$ cat src/rtl/up_dn_cmd_pkg.sv
// Shared types and helpers for the up/down counter command front-end.
package up_dn_cmd_pkg;

    typedef enum logic [1:0] {
        IDLE,
        HOLD_DLY,
        HOLD_RPT
    } state_t;

    typedef enum logic {
        DIR_UP,
        DIR_DN
    } dir_t;

    localparam int RPT_DELAY_DEF = 16;
    localparam int RPT_RATE_DEF  = 4;

    // Wide enough to hold the larger of the two reload values.
    function automatic int tmr_width(input int dly, input int rate);
        int m;
        m = (dly > rate) ? dly : rate;
        return (m < 2) ? 1 : $clog2(m);
    endfunction

    localparam int TMR_W = tmr_width(RPT_DELAY_DEF, RPT_RATE_DEF);

endpackage

$ cat src/rtl/up_dn_cmd_ctrl_btn_debounce.sv
// Two-flop synchroniser plus stability counter for one push-button.
// Emits the debounced level and a one-cycle strobe on each accepted press.
module btn_debounce #(
    parameter int DB_CYCLES = 4
) (
    input  logic clk,
    input  logic rst,
    input  logic raw,
    output logic level,
    output logic rise
);

    localparam int CW = (DB_CYCLES < 2) ? 1 : $clog2(DB_CYCLES);

    logic [1:0]    sync;
    logic [CW-1:0] cnt;

    always_ff @(posedge clk) begin
        if (rst) begin
            sync  <= '0;
            cnt   <= '0;
            level <= 1'b0;
            rise  <= 1'b0;
        end else begin
            sync <= {sync[0], raw};
            rise <= 1'b0;
            if (sync[1] == level) begin
                cnt <= '0;
            end else if (cnt == CW'(DB_CYCLES - 1)) begin
                // This sample is the DB_CYCLES-th consecutive disagreement.
                level <= sync[1];
                rise  <= sync[1];
                cnt   <= '0;
            end else begin
                cnt <= cnt + CW'(1);
            end
        end
    end

endmodule

$ cat src/rtl/up_dn_cmd_ctrl.sv
// Button front-end for the 5-bit up/down counter: debounce, press pulses,
// load capture and hold-to-repeat with High/Low limit inhibit.
module up_dn_cmd_ctrl
    import up_dn_cmd_pkg::*;
#(
    parameter int WIDTH     = 5,
    parameter int DB_CYCLES = 4,
    parameter int RPT_DELAY = RPT_DELAY_DEF,
    parameter int RPT_RATE  = RPT_RATE_DEF
) (
    input  logic             CLK,
    input  logic             RST,
    input  logic             Up_Btn,
    input  logic             Dn_Btn,
    input  logic             Ld_Btn,
    input  logic [WIDTH-1:0] Sw,
    input  logic             High,
    input  logic             Low,
    output logic             Up,
    output logic             Down,
    output logic             Load,
    output logic [WIDTH-1:0] IN
);

    localparam int TW = tmr_width(RPT_DELAY, RPT_RATE);
    localparam logic [TW-1:0] DLY_LD  = TW'(RPT_DELAY - 1);
    localparam logic [TW-1:0] RATE_LD = TW'(RPT_RATE - 1);

    logic up_lvl, up_rise;
    logic dn_lvl, dn_rise;
    logic ld_lvl_unused, ld_rise;

    logic [WIDTH-1:0] sw_meta, sw_sync;

    state_t        state, state_n;
    dir_t          dir, dir_n;
    logic [TW-1:0] tmr, tmr_n;

    logic             up_n, dn_n, ld_n;
    logic [WIDTH-1:0] in_n;
    logic             held, inhibit, expired, rpt;

    btn_debounce #(.DB_CYCLES(DB_CYCLES)) u_up (
        .clk   (CLK),
        .rst   (RST),
        .raw   (Up_Btn),
        .level (up_lvl),
        .rise  (up_rise)
    );

    btn_debounce #(.DB_CYCLES(DB_CYCLES)) u_dn (
        .clk   (CLK),
        .rst   (RST),
        .raw   (Dn_Btn),
        .level (dn_lvl),
        .rise  (dn_rise)
    );

    btn_debounce #(.DB_CYCLES(DB_CYCLES)) u_ld (
        .clk   (CLK),
        .rst   (RST),
        .raw   (Ld_Btn),
        .level (ld_lvl_unused),
        .rise  (ld_rise)
    );

    always_comb begin
        state_n = state;
        dir_n   = dir;
        tmr_n   = tmr;
        up_n    = 1'b0;
        dn_n    = 1'b0;
        ld_n    = 1'b0;
        in_n    = IN;
        rpt     = 1'b0;
        held    = (dir == DIR_UP) ? up_lvl : dn_lvl;
        inhibit = (dir == DIR_UP) ? High : Low;
        expired = (tmr == '0);

        // Same priority as the counter: a losing press is simply dropped.
        priority case (1'b1)
            ld_rise: begin
                ld_n    = 1'b1;
                in_n    = sw_sync;
                state_n = IDLE;
                tmr_n   = '0;
            end
            dn_rise: begin
                dn_n    = 1'b1;
                dir_n   = DIR_DN;
                tmr_n   = DLY_LD;
                state_n = HOLD_DLY;
            end
            up_rise: begin
                up_n    = 1'b1;
                dir_n   = DIR_UP;
                tmr_n   = DLY_LD;
                state_n = HOLD_DLY;
            end
            default: begin
                case (state)
                    IDLE: ;
                    HOLD_DLY, HOLD_RPT: begin
                        if (!held) begin
                            state_n = IDLE;
                            tmr_n   = '0;
                        end else if (expired) begin
                            // Inhibited expiries keep the cadence but stay put.
                            tmr_n = RATE_LD;
                            if (!inhibit) begin
                                rpt     = 1'b1;
                                state_n = HOLD_RPT;
                            end
                        end else begin
                            tmr_n = tmr - TW'(1);
                        end
                    end
                    default: state_n = IDLE;
                endcase
            end
        endcase

        if (rpt) begin
            up_n = (dir == DIR_UP);
            dn_n = (dir == DIR_DN);
        end
    end

    always_ff @(posedge CLK) begin
        if (RST) begin
            sw_meta <= '0;
            sw_sync <= '0;
            state   <= IDLE;
            dir     <= DIR_UP;
            tmr     <= '0;
            Up      <= 1'b0;
            Down    <= 1'b0;
            Load    <= 1'b0;
            IN      <= '0;
        end else begin
            sw_meta <= Sw;
            sw_sync <= sw_meta;
            state   <= state_n;
            dir     <= dir_n;
            tmr     <= tmr_n;
            Up      <= up_n;
            Down    <= dn_n;
            Load    <= ld_n;
            IN      <= in_n;
        end
    end

endmodule
$ cat config.mk
export PLATFORM = asap7
export DESIGN_NAME = up_dn_cmd_ctrl
export DESIGN_NICKNAME = d
export VERILOG_FILES = /design/src/rtl/up_dn_cmd_pkg.sv /design/src/rtl/up_dn_cmd_ctrl_btn_debounce.sv /design/src/rtl/up_dn_cmd_ctrl.sv
export SDC_FILE = /design/constraint.sdc
export NUM_CORES = 1
export LEC_CHECK = 0
export BUFFER_PORTS_ARGS = -buffer_cell BUFx2_ASAP7_75t_R
export CAP_MARGIN = 20
export CORE_ASPECT_RATIO = 0.75
export CORE_MARGIN = 1
export CORE_UTILIZATION = 52
export CORNER = BC
export CTS_CLUSTER_SIZE = 16
export DETAILED_ROUTE_END_ITERATION = 8
export GPL_TIMING_DRIVEN = 0
export PLACE_DENSITY = 0.82
export SLEW_MARGIN = 20
export SYNTH_ARGS = -nofsm -noshare
export SYNTH_HDL_FRONTEND = slang
export SYNTH_SLANG_ARGS = --single-unit
$ cat constraint.sdc
# times in ps, capacitances in fF
create_clock -name CLK -period 150 [get_ports CLK]
set_input_delay 7.5 -clock CLK [delete_from_list [all_inputs] [get_ports CLK]]
set_output_delay 7.5 -clock CLK [all_outputs]
set_load 5 [all_outputs]
$ cat asap7_excerpts/config.mk
# Some lines of asap7/config.mk
# The design's config.mk overrides what is set with ?=.
export DONT_USE_CELLS          = *x1p*_ASAP7* *xp*_ASAP7*
export DONT_USE_CELLS          += SDF* ICG*
export IO_PLACER_H             ?= M4
export IO_PLACER_V             ?= M5
export MIN_ROUTING_LAYER       ?= M2
export MIN_CLK_ROUTING_LAYER   ?= M4
export MAX_ROUTING_LAYER       ?= M7
$ cat asap7_excerpts/tech.lef
# Some lines of asap7/lef/asap7_tech_1x_201209.lef
LAYER M1
  TYPE ROUTING ;
  DIRECTION VERTICAL ;
  PITCH 0.036 ;
  WIDTH 0.018 ;
END M1
LAYER M2
  TYPE ROUTING ;
  DIRECTION HORIZONTAL ;
  WIDTH 0.018 ;
  PITCH 0.045 0.036 ;
END M2
LAYER M3
  TYPE ROUTING ;
  DIRECTION VERTICAL ;
  PITCH 0.036 ;
  WIDTH 0.018 ;
END M3
LAYER M4
  TYPE ROUTING ;
  DIRECTION HORIZONTAL ;
  PITCH 0.048 ;
  WIDTH 0.024 ;
END M4
LAYER M5
  TYPE ROUTING ;
  DIRECTION VERTICAL ;
  PITCH 0.048 ;
  WIDTH 0.024 ;
END M5
LAYER M6
  TYPE ROUTING ;
  DIRECTION HORIZONTAL ;
  PITCH 0.064 ;
  WIDTH 0.032 ;
END M6
LAYER M7
  TYPE ROUTING ;
  DIRECTION VERTICAL ;
  PITCH 0.064 ;
  WIDTH 0.032 ;
  TYPE ROUTING ;
  DIRECTION VERTICAL ;
END M7
# Some lines of asap7/lef/asap7sc7p5t_28_R_1x_220121a.lef
SITE asap7sc7p5t
  CLASS CORE ;
  SIZE 0.054 BY 0.270 ;
END asap7sc7p5t
$ cat asap7_excerpts/setRC.tcl
# Some lines of asap7/setRC.tcl
# Resistance in kohm and capacitance in fF, per um of wire. Final timing uses extracted values instead.
set_layer_rc -layer M2 -resistance 4.62311E-02 -capacitance 1.84542E-01
set_layer_rc -layer M3 -resistance 3.63251E-02 -capacitance 1.53955E-01
set_layer_rc -layer M4 -resistance 2.03083E-02 -capacitance 1.89434E-01
set_layer_rc -layer M5 -resistance 1.93005E-02 -capacitance 1.71593E-01
set_layer_rc -layer M6 -resistance 1.18619E-02 -capacitance 1.76146E-01
set_layer_rc -layer M7 -resistance 1.25311E-02 -capacitance 1.47030E-01
set_wire_rc -signal -resistance 3.23151E-02 -capacitance 1.73323E-01
set_wire_rc -clock -resistance 5.13971E-02 -capacitance 1.44549E-01
$ cat asap7_excerpts/cells.lib
/* Excerpt of the cell library that the flow read, with its values unchanged. Cells: for some kinds
   of gate, the type with the most instances after synthesis of run 1. It also covers part of the
   worst setup path after layout of run 1. Some of that path's arcs have their delay table, with
   only the index points near the path's slews and loads. Of an arc's conditions, only those that
   set its delay on the path are kept. Units and nominal conditions, the same in each file, are
   given once. Other cells, attributes and tables are omitted. */
/* asap7/lib/NLDM/asap7sc7p5t_AO_RVT_FF_nldm_211120.lib.gz */
library (asap7sc7p5t_AO_RVT_FF_nldm_211120) {
  delay_model : table_lookup;
  capacitive_load_unit (1,ff);
  leakage_power_unit : "1pW";
  time_unit : "1ps";
  voltage_unit : "1V";
  input_threshold_pct_fall : 50;
  input_threshold_pct_rise : 50;
  nom_temperature : 0;
  nom_voltage : 0.77;
  output_threshold_pct_fall : 50;
  output_threshold_pct_rise : 50;
  slew_lower_threshold_pct_fall : 10;
  slew_lower_threshold_pct_rise : 10;
  slew_upper_threshold_pct_fall : 90;
  slew_upper_threshold_pct_rise : 90;
  operating_conditions (PVT_0P77V_0C) {
    process : 1;
    temperature : 0;
    voltage : 0.77;
  }
  lu_table_template (delay_template_7x7_x1) {
    variable_1 : input_net_transition;
    variable_2 : total_output_net_capacitance;
  }
  cell (AOI21x1_ASAP7_75t_R) {
    area : 0.11664;
    pin (Y) {
      direction : output;
      function : "(!A1 * !B) + (!A2 * !B)";
      timing () {
        related_pin : "A2";
        timing_sense : negative_unate;
        timing_type : combinational;
        cell_rise (delay_template_7x7_x1) {
          index_1 ("10, 20");
          index_2 ("0.36, 0.72, 1.44");
          values ( \
            "7.76555, 8.77546, 10.6628", \
            "9.39493, 10.5845, 12.7651" \
          );
        }
      }
    }
    pin (A1) {
      direction : input;
      capacitance : 1.23979;
    }
    pin (A2) {
      direction : input;
      capacitance : 1.08977;
    }
    pin (B) {
      direction : input;
      capacitance : 1.24162;
    }
  }
}
/* asap7/lib/NLDM/asap7sc7p5t_INVBUF_RVT_FF_nldm_220122.lib.gz */
library (asap7sc7p5t_INVBUF_RVT_FF_nldm_211120) {
  cell (INVx1_ASAP7_75t_R) {
    area : 0.04374;
    leakage_power () {
      value : 32.6162;
    }
    pin (Y) {
      direction : output;
      function : "!A";
    }
    pin (A) {
      direction : input;
      capacitance : 0.683716;
    }
  }
}
/* asap7/lib/NLDM/asap7sc7p5t_OA_RVT_FF_nldm_211120.lib.gz */
library (asap7sc7p5t_OA_RVT_FF_nldm_211120) {
  lu_table_template (delay_template_7x7_x1) {
    variable_1 : input_net_transition;
    variable_2 : total_output_net_capacitance;
  }
  cell (OA211x2_ASAP7_75t_R) {
    area : 0.11664;
    leakage_power () {
      value : 109.87;
    }
    pin (Y) {
      direction : output;
      function : "(A1 * B * C) + (A2 * B * C)";
      timing () {
        related_pin : "C";
        timing_sense : positive_unate;
        timing_type : combinational;
        when : "(A1 * A2 * B)";
        cell_fall (delay_template_7x7_x1) {
          index_1 ("5, 10, 20");
          index_2 ("1.44, 2.88, 5.76");
          values ( \
            "27.1437, 30.0481, 34.6625", \
            "28.6706, 31.5883, 36.2155", \
            "31.9513, 34.8739, 39.486" \
          );
        }
      }
    }
    pin (A1) {
      direction : input;
      capacitance : 0.541166;
    }
    pin (A2) {
      direction : input;
      capacitance : 0.570419;
    }
    pin (B) {
      direction : input;
      capacitance : 0.437017;
    }
    pin (C) {
      direction : input;
      capacitance : 0.447261;
    }
  }
}
/* asap7/lib/NLDM/asap7sc7p5t_SIMPLE_RVT_FF_nldm_211120.lib.gz */
library (asap7sc7p5t_SIMPLE_RVT_FF_nldm_250407) {
  lu_table_template (delay_template_7x7) {
    variable_1 : input_net_transition;
    variable_2 : total_output_net_capacitance;
  }
  cell (NAND2x1_ASAP7_75t_R) {
    area : 0.08748;
    cell_leakage_power : 73.0228;
    leakage_power () {
      value : 73.0228;
    }
    pin (Y) {
      direction : output;
      function : "(!A) + (!B)";
    }
    pin (A) {
      direction : input;
      capacitance : 1.07898;
    }
    pin (B) {
      direction : input;
      capacitance : 1.08055;
    }
  }
  cell (NOR2x1_ASAP7_75t_R) {
    area : 0.08748;
    cell_leakage_power : 45.8729;
    leakage_power () {
      value : 45.8729;
    }
    pin (Y) {
      direction : output;
      function : "(!A * !B)";
    }
    pin (A) {
      direction : input;
      capacitance : 1.08944;
    }
    pin (B) {
      direction : input;
      capacitance : 1.10419;
    }
  }
  cell (OR4x1_ASAP7_75t_R) {
    area : 0.10206;
    pin (Y) {
      direction : output;
      function : "(A) + (B) + (C) + (D)";
      timing () {
        related_pin : "C";
        timing_sense : positive_unate;
        timing_type : combinational;
        cell_fall (delay_template_7x7) {
          index_1 ("10, 20, 40");
          index_2 ("0.72, 1.44");
          values ( \
            "25.9044, 28.7735", \
            "27.6714, 30.5369", \
            "30.6466, 33.6204" \
          );
        }
      }
    }
    pin (A) {
      direction : input;
      capacitance : 0.65693;
    }
    pin (B) {
      direction : input;
      capacitance : 0.613645;
    }
    pin (C) {
      direction : input;
      capacitance : 0.612334;
    }
    pin (D) {
      direction : input;
      capacitance : 0.630443;
    }
  }
}
/* asap7/lib/NLDM/asap7sc7p5t_SEQ_RVT_FF_nldm_220123.lib */
library (asap7sc7p5t_SEQ_RVT_FF_nldm_220123) {
  lu_table_template (delay_template_7x7) {
    variable_1 : input_net_transition;
    variable_2 : total_output_net_capacitance;
  }
  cell (DFFHQNx1_ASAP7_75t_R) {
    area : 0.2916;
    leakage_power () {
      value : 150.698;
    }
    pin (QN) {
      direction : output;
      function : "IQN";
    }
    pin (CLK) {
      direction : input;
      capacitance : 0.52201;
    }
    pin (D) {
      direction : input;
      capacitance : 0.62135;
    }
    ff (IQN,IQNN) {
      clocked_on : "CLK";
      next_state : "!D";
    }
  }
  cell (DFFHQNx2_ASAP7_75t_R) {
    area : 0.30618;
    pin (QN) {
      direction : output;
      function : "IQN";
      timing () {
        related_pin : "CLK";
        timing_sense : non_unate;
        timing_type : rising_edge;
        cell_fall (delay_template_7x7) {
          index_1 ("20, 40");
          index_2 ("2.88, 5.76, 11.52");
          values ( \
            "48.2708, 54.794, 64.5851", \
            "52.2227, 58.7419, 68.5314" \
          );
        }
      }
    }
    pin (CLK) {
      direction : input;
      capacitance : 0.521959;
    }
    pin (D) {
      direction : input;
      capacitance : 0.621553;
    }
    ff (IQN,IQNN) {
      clocked_on : "CLK";
      next_state : "!D";
    }
  }
}
# == Yosys cells after proc, flatten, opt, wreduce, memory -nomap -nowiden ==
# Cells that the tools add are included.
# Widths: inputs -> output; s select.
# word_totals
regBits,43
latch_bits,0
mem_bits_rw,0
mem_bits_ro,0
elab_cells,97
memories,0
# classes
n_addsub,4
multipliers,0
div_mod_pow,0
order_cmp,0
eq_ne,13
shift,0
mux,30
n_bitwise,9
reduce_logical,19
# op_table
op,n
$mux 1,21
$mux 4,5
$reduce_or 3->1,6
$ne 5x3->1 const B,2
$not 1->1,9
$eq 2x2->1 const B,4
$reduce_and 2->1,4
$add 2x1->2 const B,3
$mux 2,3
$ne 3x3->1 const B,2
$reduce_and 3->1,2
$logic_not 4->1,1
$pmux 2 s2,1
$reduce_or 2->1,2
$reduce_or 4->1,1
$sub 4x1->4 const B,1
$eq 1x1->1,3
$ne 3x1->1 const B,1
$reduce_bool 3->1,1
$eq 2x1->1 const B,1
$logic_not 2->1,1
$reduce_bool 2->1,1

# == Logic depth before layout (Yosys ltp) ==
# Gate-level depths: netlist of run 1.
# logic_depth
depth_word,9
depth_mapped,5
mapped_depth_nobuf,4

# == Modules after synthesis ==
# From an unflattened synthesis of run 1, not the netlist that was laid out.
# hier_totals
cells_unflattened,168
hier_area_um2,24.247
# modules_own_cells
module,n_inst,cells_per_inst,area_per_inst_um2,seq_area_each_um2
up_dn_cmd_ctrl,1,108,14.842,7.290
btn_debounce,3,20,3.135,1.750

# == Least setup slack after synthesis of run 1 ==
# OpenSTA, ideal clock, no wires.
# synth_timing
path_kind,register -> register
start,reg state[0]
end,reg tmr[1]
setup_time_ps,15.3
t_arrival_ps,139.4
required_time_ps,134.7
slack_ps,-4.6
path_stages_with_launch,5
path_buffers,0
period_less_slack_ps,154.6
cell_sequence,DFFHQNx1 XOR2x2 OA211x2 AND4x2 AO221x2
# synth_between
elab_chain_len,3
# synth_lines
element,line,source
from (decl),up_dn_cmd_ctrl.sv:35,"state_t state, state_n;"
from (signal assigned),up_dn_cmd_ctrl.sv:143,state <= state_n;
$eq 2x1->1 / $eq 2x2->1 (equally long branches),up_dn_cmd_ctrl.sv:101,case (state)
$reduce_or 2->1 *,up_dn_cmd_ctrl.sv:101,
$reduce_bool 3->1 (no line) *,--,
to (signal assigned),up_dn_cmd_ctrl.sv:145,tmr <= tmr_n;
to (decl),up_dn_cmd_ctrl.sv:37,"logic [TW-1:0] tmr, tmr_n;"
# Mark *: on every way between the ends. The rest lies on a longest branch, timed or not.
# A chain may end at the register's enable or synchronous reset.

# == Worst setup path in the final report of run 1 ==
# layout_timing
start,reg tmr[1]
end,reg state[0]
# layout_between
elab_chain_len,3
# layout_lines
element,line,source
$logic_not 4->1,up_dn_cmd_ctrl.sv:78,expired = (tmr == '0);
$ne 5x3->1 (no line),--,
$reduce_and 3->1 (no line),--,
# No other way between the ends.

# == Cells and area after synthesis of run 1, for the excerpt's cell types ==
# synth_cells_by_type
cell_type,n,total_area_um2
DFFHQNx1,43,12.539
INVx1,22,0.962
NOR2x1,15,1.312
OA211x2,12,1.400
NAND2x1,12,1.050
AOI21x1,2,0.233
OR4x1,1,0.102
other types (14),53,5.686
all cells,160,23.284

# == Worst setup path after layout of run 1, arc by arc ==
# With extracted wires. A load is pins plus wire; the timer also models wire resistance, so a delay can differ from the table's value at that load.
# layout_path_start
path_kind,register -> register
launch_clk_at_ps,39.1
# layout_arcs
cell_type,arc,edges,wire_delay_in_ps,input_transition_ps,fanout,load_fF,cell_delay_ps,out_arrival_ps
DFFHQNx2,CLK to QN,rise to fall,0.0,28.2,6,5.45,55.4,94.5
AND4x1,B to Y,fall to fall,0.6,28.7,1,0.59,16.6,111.7
OA211x2,C to Y,fall to fall,0.0,6.2,3,2.46,29.4,141.2
OR4x1,C to Y,fall to fall,0.3,14.0,1,1.27,28.7,170.2
AOI21x1,A2 to Y,fall to rise,0.1,12.8,1,0.67,9.1,179.5
# layout_capture
t_arrival_ps,179.5
required_time_ps,181.8
slack_ps,2.3

==> results of run 1 <==
## metal layers
metal	track usage	vias up	part of all wire	wire, microns
M1	-	630	-	-
M2	0.116	776	0.39	136
M3	0.132	72	0.51	180
M4	0.0226	16	0.068	24
M5	0.0205	0	0.031	11
M6	0	0	0	0
M7	0	-	0	0
## path summary, 6_finish.rpt
kind,start,endpoint,slack (ps),cells past startpoint
worst min-delay path,Sw[4],sw_meta[4],0.6,4
worst min register to register,sw_meta[4],sw_sync[4],29,1
worst max register to register,tmr[1],state[0],2,4
worst max-delay path,tmr[1],state[0],2,4
## power breakdown
group | internal, mW | leakage (nW) | switching, mW
clock | 0.187 | 0.946 | 0.141
combinational | 0.0255 | 11.0 | 0.0174
sequential | 0.436 | 7.08 | 0.00532
## worst max-delay path: cells and delay by family, from the launching register on
| family | cells | cell delay, ps |
|---|---|---|
| and+or+nand+nor | 2 | 45 |
| DFF | 1 | 55 |
| AOI/OAI and AO/OA | 2 | 39 |
## timing repair
item / 4_1_cts / 5_1_grt
gates resized for setup: 0 / 3
endpoints found under the setup margin: 4 / 5
hold buffers: 18 / 4
hold endpoints to repair: 11 / 4
pin swaps: 1 / 0
setup buffers: 2 / 3
## stage by stage
stage                     setup TNS [ps]  instances  cell area (sq um)  worst slack (ps)
after global routing               -1.10        256               29.1             -1.10
after detailed placement           -18.3        221               25.9             -6.97
final                                  0        256               29.1              2.26
after global placement             -18.5        221               25.9             -6.86
after floorplan                    -2.85        160               23.3             -2.56
after CTS                              0        249               28.5             0.871
## flip-flops by register name, summed over array words and instances (netlist names)
| signal | flops |
|---|---|
| u_dn.level | 1 |
| Load | 1 |
| u_dn.cnt | 2 |
| dir | 1 |
| u_up.sync | 2 |
| Up | 1 |
| u_dn.sync | 2 |
| u_up.rise | 1 |
| u_dn.rise | 1 |
| IN | 5 |
| state | 2 |
| u_ld.level | 1 |
| tmr | 4 |
| u_up.level | 1 |
| sw_sync | 5 |
| u_ld.sync | 2 |
| sw_meta | 5 |
| u_ld.cnt | 2 |
| u_up.cnt | 2 |
| Down | 1 |
| u_ld.rise | 1 |
## synthesized netlist by cell type
cell type	number
AO221x2	1
AOI211x1	1
OR4x1	1
AND2x2	10
INVx1	22
NOR2x1	15
DFFHQNx1	43
OAI21x1	3
OA21x2	6
XOR2x2	7
OR5x1	3
BUFx2	4
NAND2x1	12
AO32x1	1
OA211x2	12
BUFx4f	2
AOI21x1	2
AND4x2	2
AO21x1	2
AND3x1	9
AND4x1	2
## final cells by class
class | instances | area, sq um | area share
buffer | 6 | 0.554 | 0.0190
clock buffer | 8 | 1.11 | 0.0380
inverter | 22 | 0.962 | 0.0330
multi-input combinational | 89 | 9.32 | 0.320
sequential | 43 | 12.6 | 0.431
tap | 42 | 1.22 | 0.0420
timing repair buffer | 46 | 3.43 | 0.118
## cell families after synthesis
kind of cell           after synthesis
AND/OR/NAND/NOR                     54
flip-flops                          43
AO/OA/AOI/OAI                       28
buffers and inverters               28
XOR/XNOR                             7
==> flow_metrics.py, run 1 <==
metrics = {
    "yosys": {
        "yosysTopAreaCellShare": 0.539,
        "yosys.cell_types.count": 21,
        "ys_ff_latch": 43,
        "avgSynthCellArea_sq_um": 0.146,
        "synth_xor_area_frac": 0.0482,
        "synth_fa_ha_area_frac": 0,
        "synthCells": 160,
        "synth_fp_nets": 172,
        "synth_comb_area_leader": "simple AND/OR/NAND/NOR gates",
        "synth_simple_gate_area_frac": 0.211,
        "synth_warnings": 1,
        "synth_area_sq_um": 23.3,
        "yosysTopAreaCell": "DFFHQNx1",
        "synth-seq-area-share": 0.539,
        "synth-compound-area-share": 0.138,
        "ys_top_cells_by_area": "DFFHQNx1 54%, OA211x2 6.0%, NOR2x1 5.6%",
    },
    "sta": {
        "fmax_mhz": 6770,
        "final-setup-viol-count": 0,
        "period_share": 0.985,
        "tightest_slew_ps": 43.7,
        "maxSlewViolCount": 0,
        "layout_min_cycle_time_ps": 148,
        "skew_ps": 3.44,
        "final-hold-violation-count": 0,
        "relSlewSlack": 0.863,
        "whs_ps": 0.584,
    },
    "die": {
        "num_rows": 21,
        "fp.dieW_microns": 9.73,
        "die_h_microns": 7.80,
        "num_io_pins": 20,
        "core_sq_um": 43.5,
        "start_util": 0.536,
        "dieArea_sq_um": 75.8,
    },
    "clock_network": {
        "clock_latency_ps": 39,
        "cts-root-buf": "BUFx2",
        "htree_levels": 2,
        "cts-buffers-inserted": 5,
        "clk_pin_slew_ps": 28,
        "cts_tree": "done",
        "clock_path_buffers": 2,
        "cts.sinks": 43,
    },
    "power": {
        "p_per_area_mw_per_mm2": 27900,
        "power.leakage_nw": 19.0,
        "power_mw": 0.813,
        "ir_worst_vdd_mv": 9.17,
    },
    "worst_setup_path": {
        "cp_max_fo": 6,
        "critPathKind": "reg2reg",
        "cp_cell_sequence": "AND4x1 > OA211x2 > OR4x1 > AOI21x1",
        "crit_path_end_kind": "flip-flop",
        "startpoint_type": "flip-flop",
        "cp_data_required_time_ps": 182,
        "slowest_stage": "DFFHQNx2",
        "crit_path_max_incr_delay_ps": 55,
        "arrival_ps": 180,
    },
    "global_route": {
        "grt_pass1_wl_microns": 587,
        "grt.overflow.total": 0,
        "grt_max_degree": 14,
        "grtUsageTotal": 0.0597,
        "first_global_vias": 1442,
    },
    "route": {
        "drc": 0,
        "drtIter0Drc": 13,
        "via_per_inst": 5.84,
        "vias": 1494,
        "dr.pass1.iters": 3,
        "routed_wl_microns": 353,
        "final_antenna_net_count": 0,
        "wl_per_cell_microns": 1.38,
    },
    "cells_and_area": {
        "syn2layout_area_growth_pct": 25.2,
        "post-route-util": 0.670,
        "final_layout_size_suffix_gt1_frac": 0.467,
        "layout_commonest_cell": "BUFx2",
        "fill_cells": 201,
        "n_antenna_cell": 0,
        "layout_common_cells": "51 x BUFx2, 42 x DFFHQNx1, 22 x INVx1",
        "layout.nets": 225,
    },
    "worst_hold_path": {
        "min_path_type": "in2reg",
    },
    "outcome": {
        "status": "complete, no violations",
    },
    "placement": {
        "place_hpwl_microns": 245,
        "portBuffers": 19,
        "place_congestion": 0.503,
    },
    "job": {
        "max_cap_violations": 0,
    },
}
(Power assumes the default switching activity.)
==> run 2: changes to the inputs <==
--- a/config.mk
+++ b/config.mk
@@ -14,7 +14,7 @@
 export CTS_CLUSTER_SIZE = 16
 export DETAILED_ROUTE_END_ITERATION = 8
 export GPL_TIMING_DRIVEN = 0
-export PLACE_DENSITY = 0.82
+export PLACE_DENSITY = 0.87
 export SLEW_MARGIN = 20
 export SYNTH_ARGS = -nofsm -noshare
 export SYNTH_HDL_FRONTEND = slang
==> flow_metrics.py, run 2 (same netlist as run 1, synthesis figures left out) <==
metrics = {
    "worst_setup_path": {
        "cp_data_required_time_ps": 184,
        "cp_max_fo": 5,
        "crit_path_end_kind": "flip-flop",
        "critPathKind": "reg2reg",
        "slowest_stage": "DFFHQNx1",
        "cp_cell_sequence": "XOR2x2 > OA211x2 > AND4x2 > AO221x2",
        "cp-endpoint": "tmr[1]",
        "startpoint": "state[0]",
        "arrival_ps": 181,
        "r2r_end": "tmr[1]",
        "crit_path_max_incr_delay_ps": 47,
        "rrSetupSlack_ps": 3,
        "r2r-start": "state[0]",
        "r2r_cells": 4,
        "startpoint_type": "flip-flop",
    },
    "sta": {
        "tightest_slew_ps": 43.2,
        "rsz0062_at_grt": "no",
        "skew_ps": 3.00,
        "fmax_mhz": 6790,
        "layout_setup_ws_ps": 2.63,
        "setup-tns-final_ps": 0,
        "final-setup-viol-count": 0,
        "period_share": 0.982,
        "maxSlewViolCount": 0,
        "relSlewSlack": 0.865,
        "final-hold-violation-count": 0,
        "layout_min_cycle_time_ps": 147,
    },
    "outcome": {
        "status": "complete, no violations",
    },
    "cells_and_area": {
        "layout.nets": 228,
        "stdcell_count": 259,
        "syn2layout_area_growth_pct": 25.9,
        "n_antenna_cell": 0,
        "final_layout_size_suffix_gt1_frac": 0.484,
        "top_regs": "IN: 5 flops, sw_meta: 5 flops, sw_sync: 5 flops",
        "layout_commonest_cell": "BUFx2",
        "layout_common_cells": "54 x BUFx2, 40 x DFFHQNx1, 22 x INVx1",
        "design_area_sq_um": 29.3,
    },
    "route": {
        "wl_per_cell_microns": 1.37,
        "dr.pass1.iters": 2,
        "drtIter0Drc": 28,
        "wl_m3_microns": 178,
        "via_per_inst": 5.93,
        "dr_wl_m4_microns": 26,
        "routed_wl_microns": 356,
        "drc": 0,
        "drt-m2-wl_microns": 138,
        "final_antenna_net_count": 0,
        "vias": 1535,
    },
    "power": {
        "power.leakage_nw": 19.1,
        "ir_worst_vdd_mv": 7.38,
        "p_per_area_mw_per_mm2": 27100,
    },
    "clock_network": {
        "clock_latency_ps": 40,
        "clk_pin_slew_ps": 27,
        "clock_path_buffers": 2,
        "cts-root-buf": "BUFx2",
        "cts.sinks": 43,
        "htree_levels": 2,
        "cts-buffers-inserted": 5,
        "cts_tree": "done",
    },
    "placement": {
        "dp_worst_setup_slack_ps": -8.31,
        "place_congestion": 0.509,
        "place_hpwl_microns": 253,
        "portBuffers": 19,
        "dp.cells": 221,
        "placed_area_sq_um": 25.9,
    },
    "global_route": {
        "grt.overflow.total": 0,
        "grt_max_degree": 14,
        "first_global_vias": 1509,
        "grtUsageTotal": 0.0629,
        "grt_pass1_wl_microns": 609,
    },
    "die": {
        "num_rows": 21,
        "core_sq_um": 43.5,
        "num_io_pins": 20,
        "die_h_microns": 7.80,
        "start_util": 0.536,
        "dieArea_sq_um": 75.8,
        "fp.dieW_microns": 9.73,
    },
    "job": {
        "max_cap_violations": 0,
    },
    "worst_hold_path": {
        "min_path_type": "in2reg",
        "worstHoldStart": "High",
    },
}
==> run 2: changes by cell type in the layout (fill, tap and decap cells not counted) <==
cell / change
BUFx12: -1
BUFx2: +3
BUFx3: -1
BUFx4f: +2
DFFHQNx1: -2
DFFHQNx2: +2
==> run 2: timing repair <==
action                                  CTS  global route
pin swaps                                 1             1
hold buffers                             25             1
gates resized for setup                   1             4
hold endpoints to repair                 11             1
endpoints found under the setup margin    4             5
setup buffers                             1             3
==> run 2: final cells by class <==
cell class                      count  area [sq um]
Sequential cell                    43          12.6
Clock buffer                        8          1.04
Tap cell                           42          1.22
Multi-Input combinational cell     89          9.32
Fill cell                         205          14.2
Timing Repair Buffer               49          3.63
Inverter                           22         0.962
Buffer                              6         0.554
==> run 2: metrics by stage <==
| step | hold WS, ps | utilization | total power, mW |
|---|---|---|---|
| 2_1_floorplan | 9.65 | - | 0.479 |
| 3_3_place_gp | 21.3 | 0.596 | 0.488 |
| 3_5_place_dp | 21.3 | 0.596 | 0.488 |
| 4_1_cts | 0.129 | 0.665 | 0.794 |
| 5_1_grt | 7.27 | 0.674 | 0.811 |
| 6_report | 8.69 | 0.674 | 0.794 |
==> run 2: report_power, final <==
part | internal [mW] | switching (mW) | leakage [nW]
Combinational | 0.0272 | 0.0182 | 11.1
Clock | 0.166 | 0.142 | 0.848
Sequential | 0.436 | 0.00542 | 7.17
Total | 0.629 | 0.165 | 19.1
==> run 2: worst max-delay path: cells and delay by family (launching register included) <==
kind             cells  cell delay (ps)
flip-flops           1               46
AND/OR/NAND/NOR      1               25
XOR/XNOR             1               28
AO/OA/AOI/OAI        2               41
==> run 2: how the worst min path moves through the flow <==
stage | end | slack [ps] | cells past startpoint
4_1_cts | sw_meta[2] | 0.1 | 4
2_1_floorplan | sw_meta[0] | 10 | 1
3_3_place_gp | u_up.sync[0] | 21 | 2
6_report | state[0] | 9 | 5
3_5_place_dp | sw_meta[0] | 21 | 2
5_1_grt | state[0] | 7 | 5
==> run 2: metal layers <==
layer / part of all wire / GRT usage
M2: 0.39 / 0.119
M3: 0.50 / 0.134
M4: 0.073 / 0.0263
M5: 0.034 / 0.0287
M6: 0 / 0
M7: 0 / 0
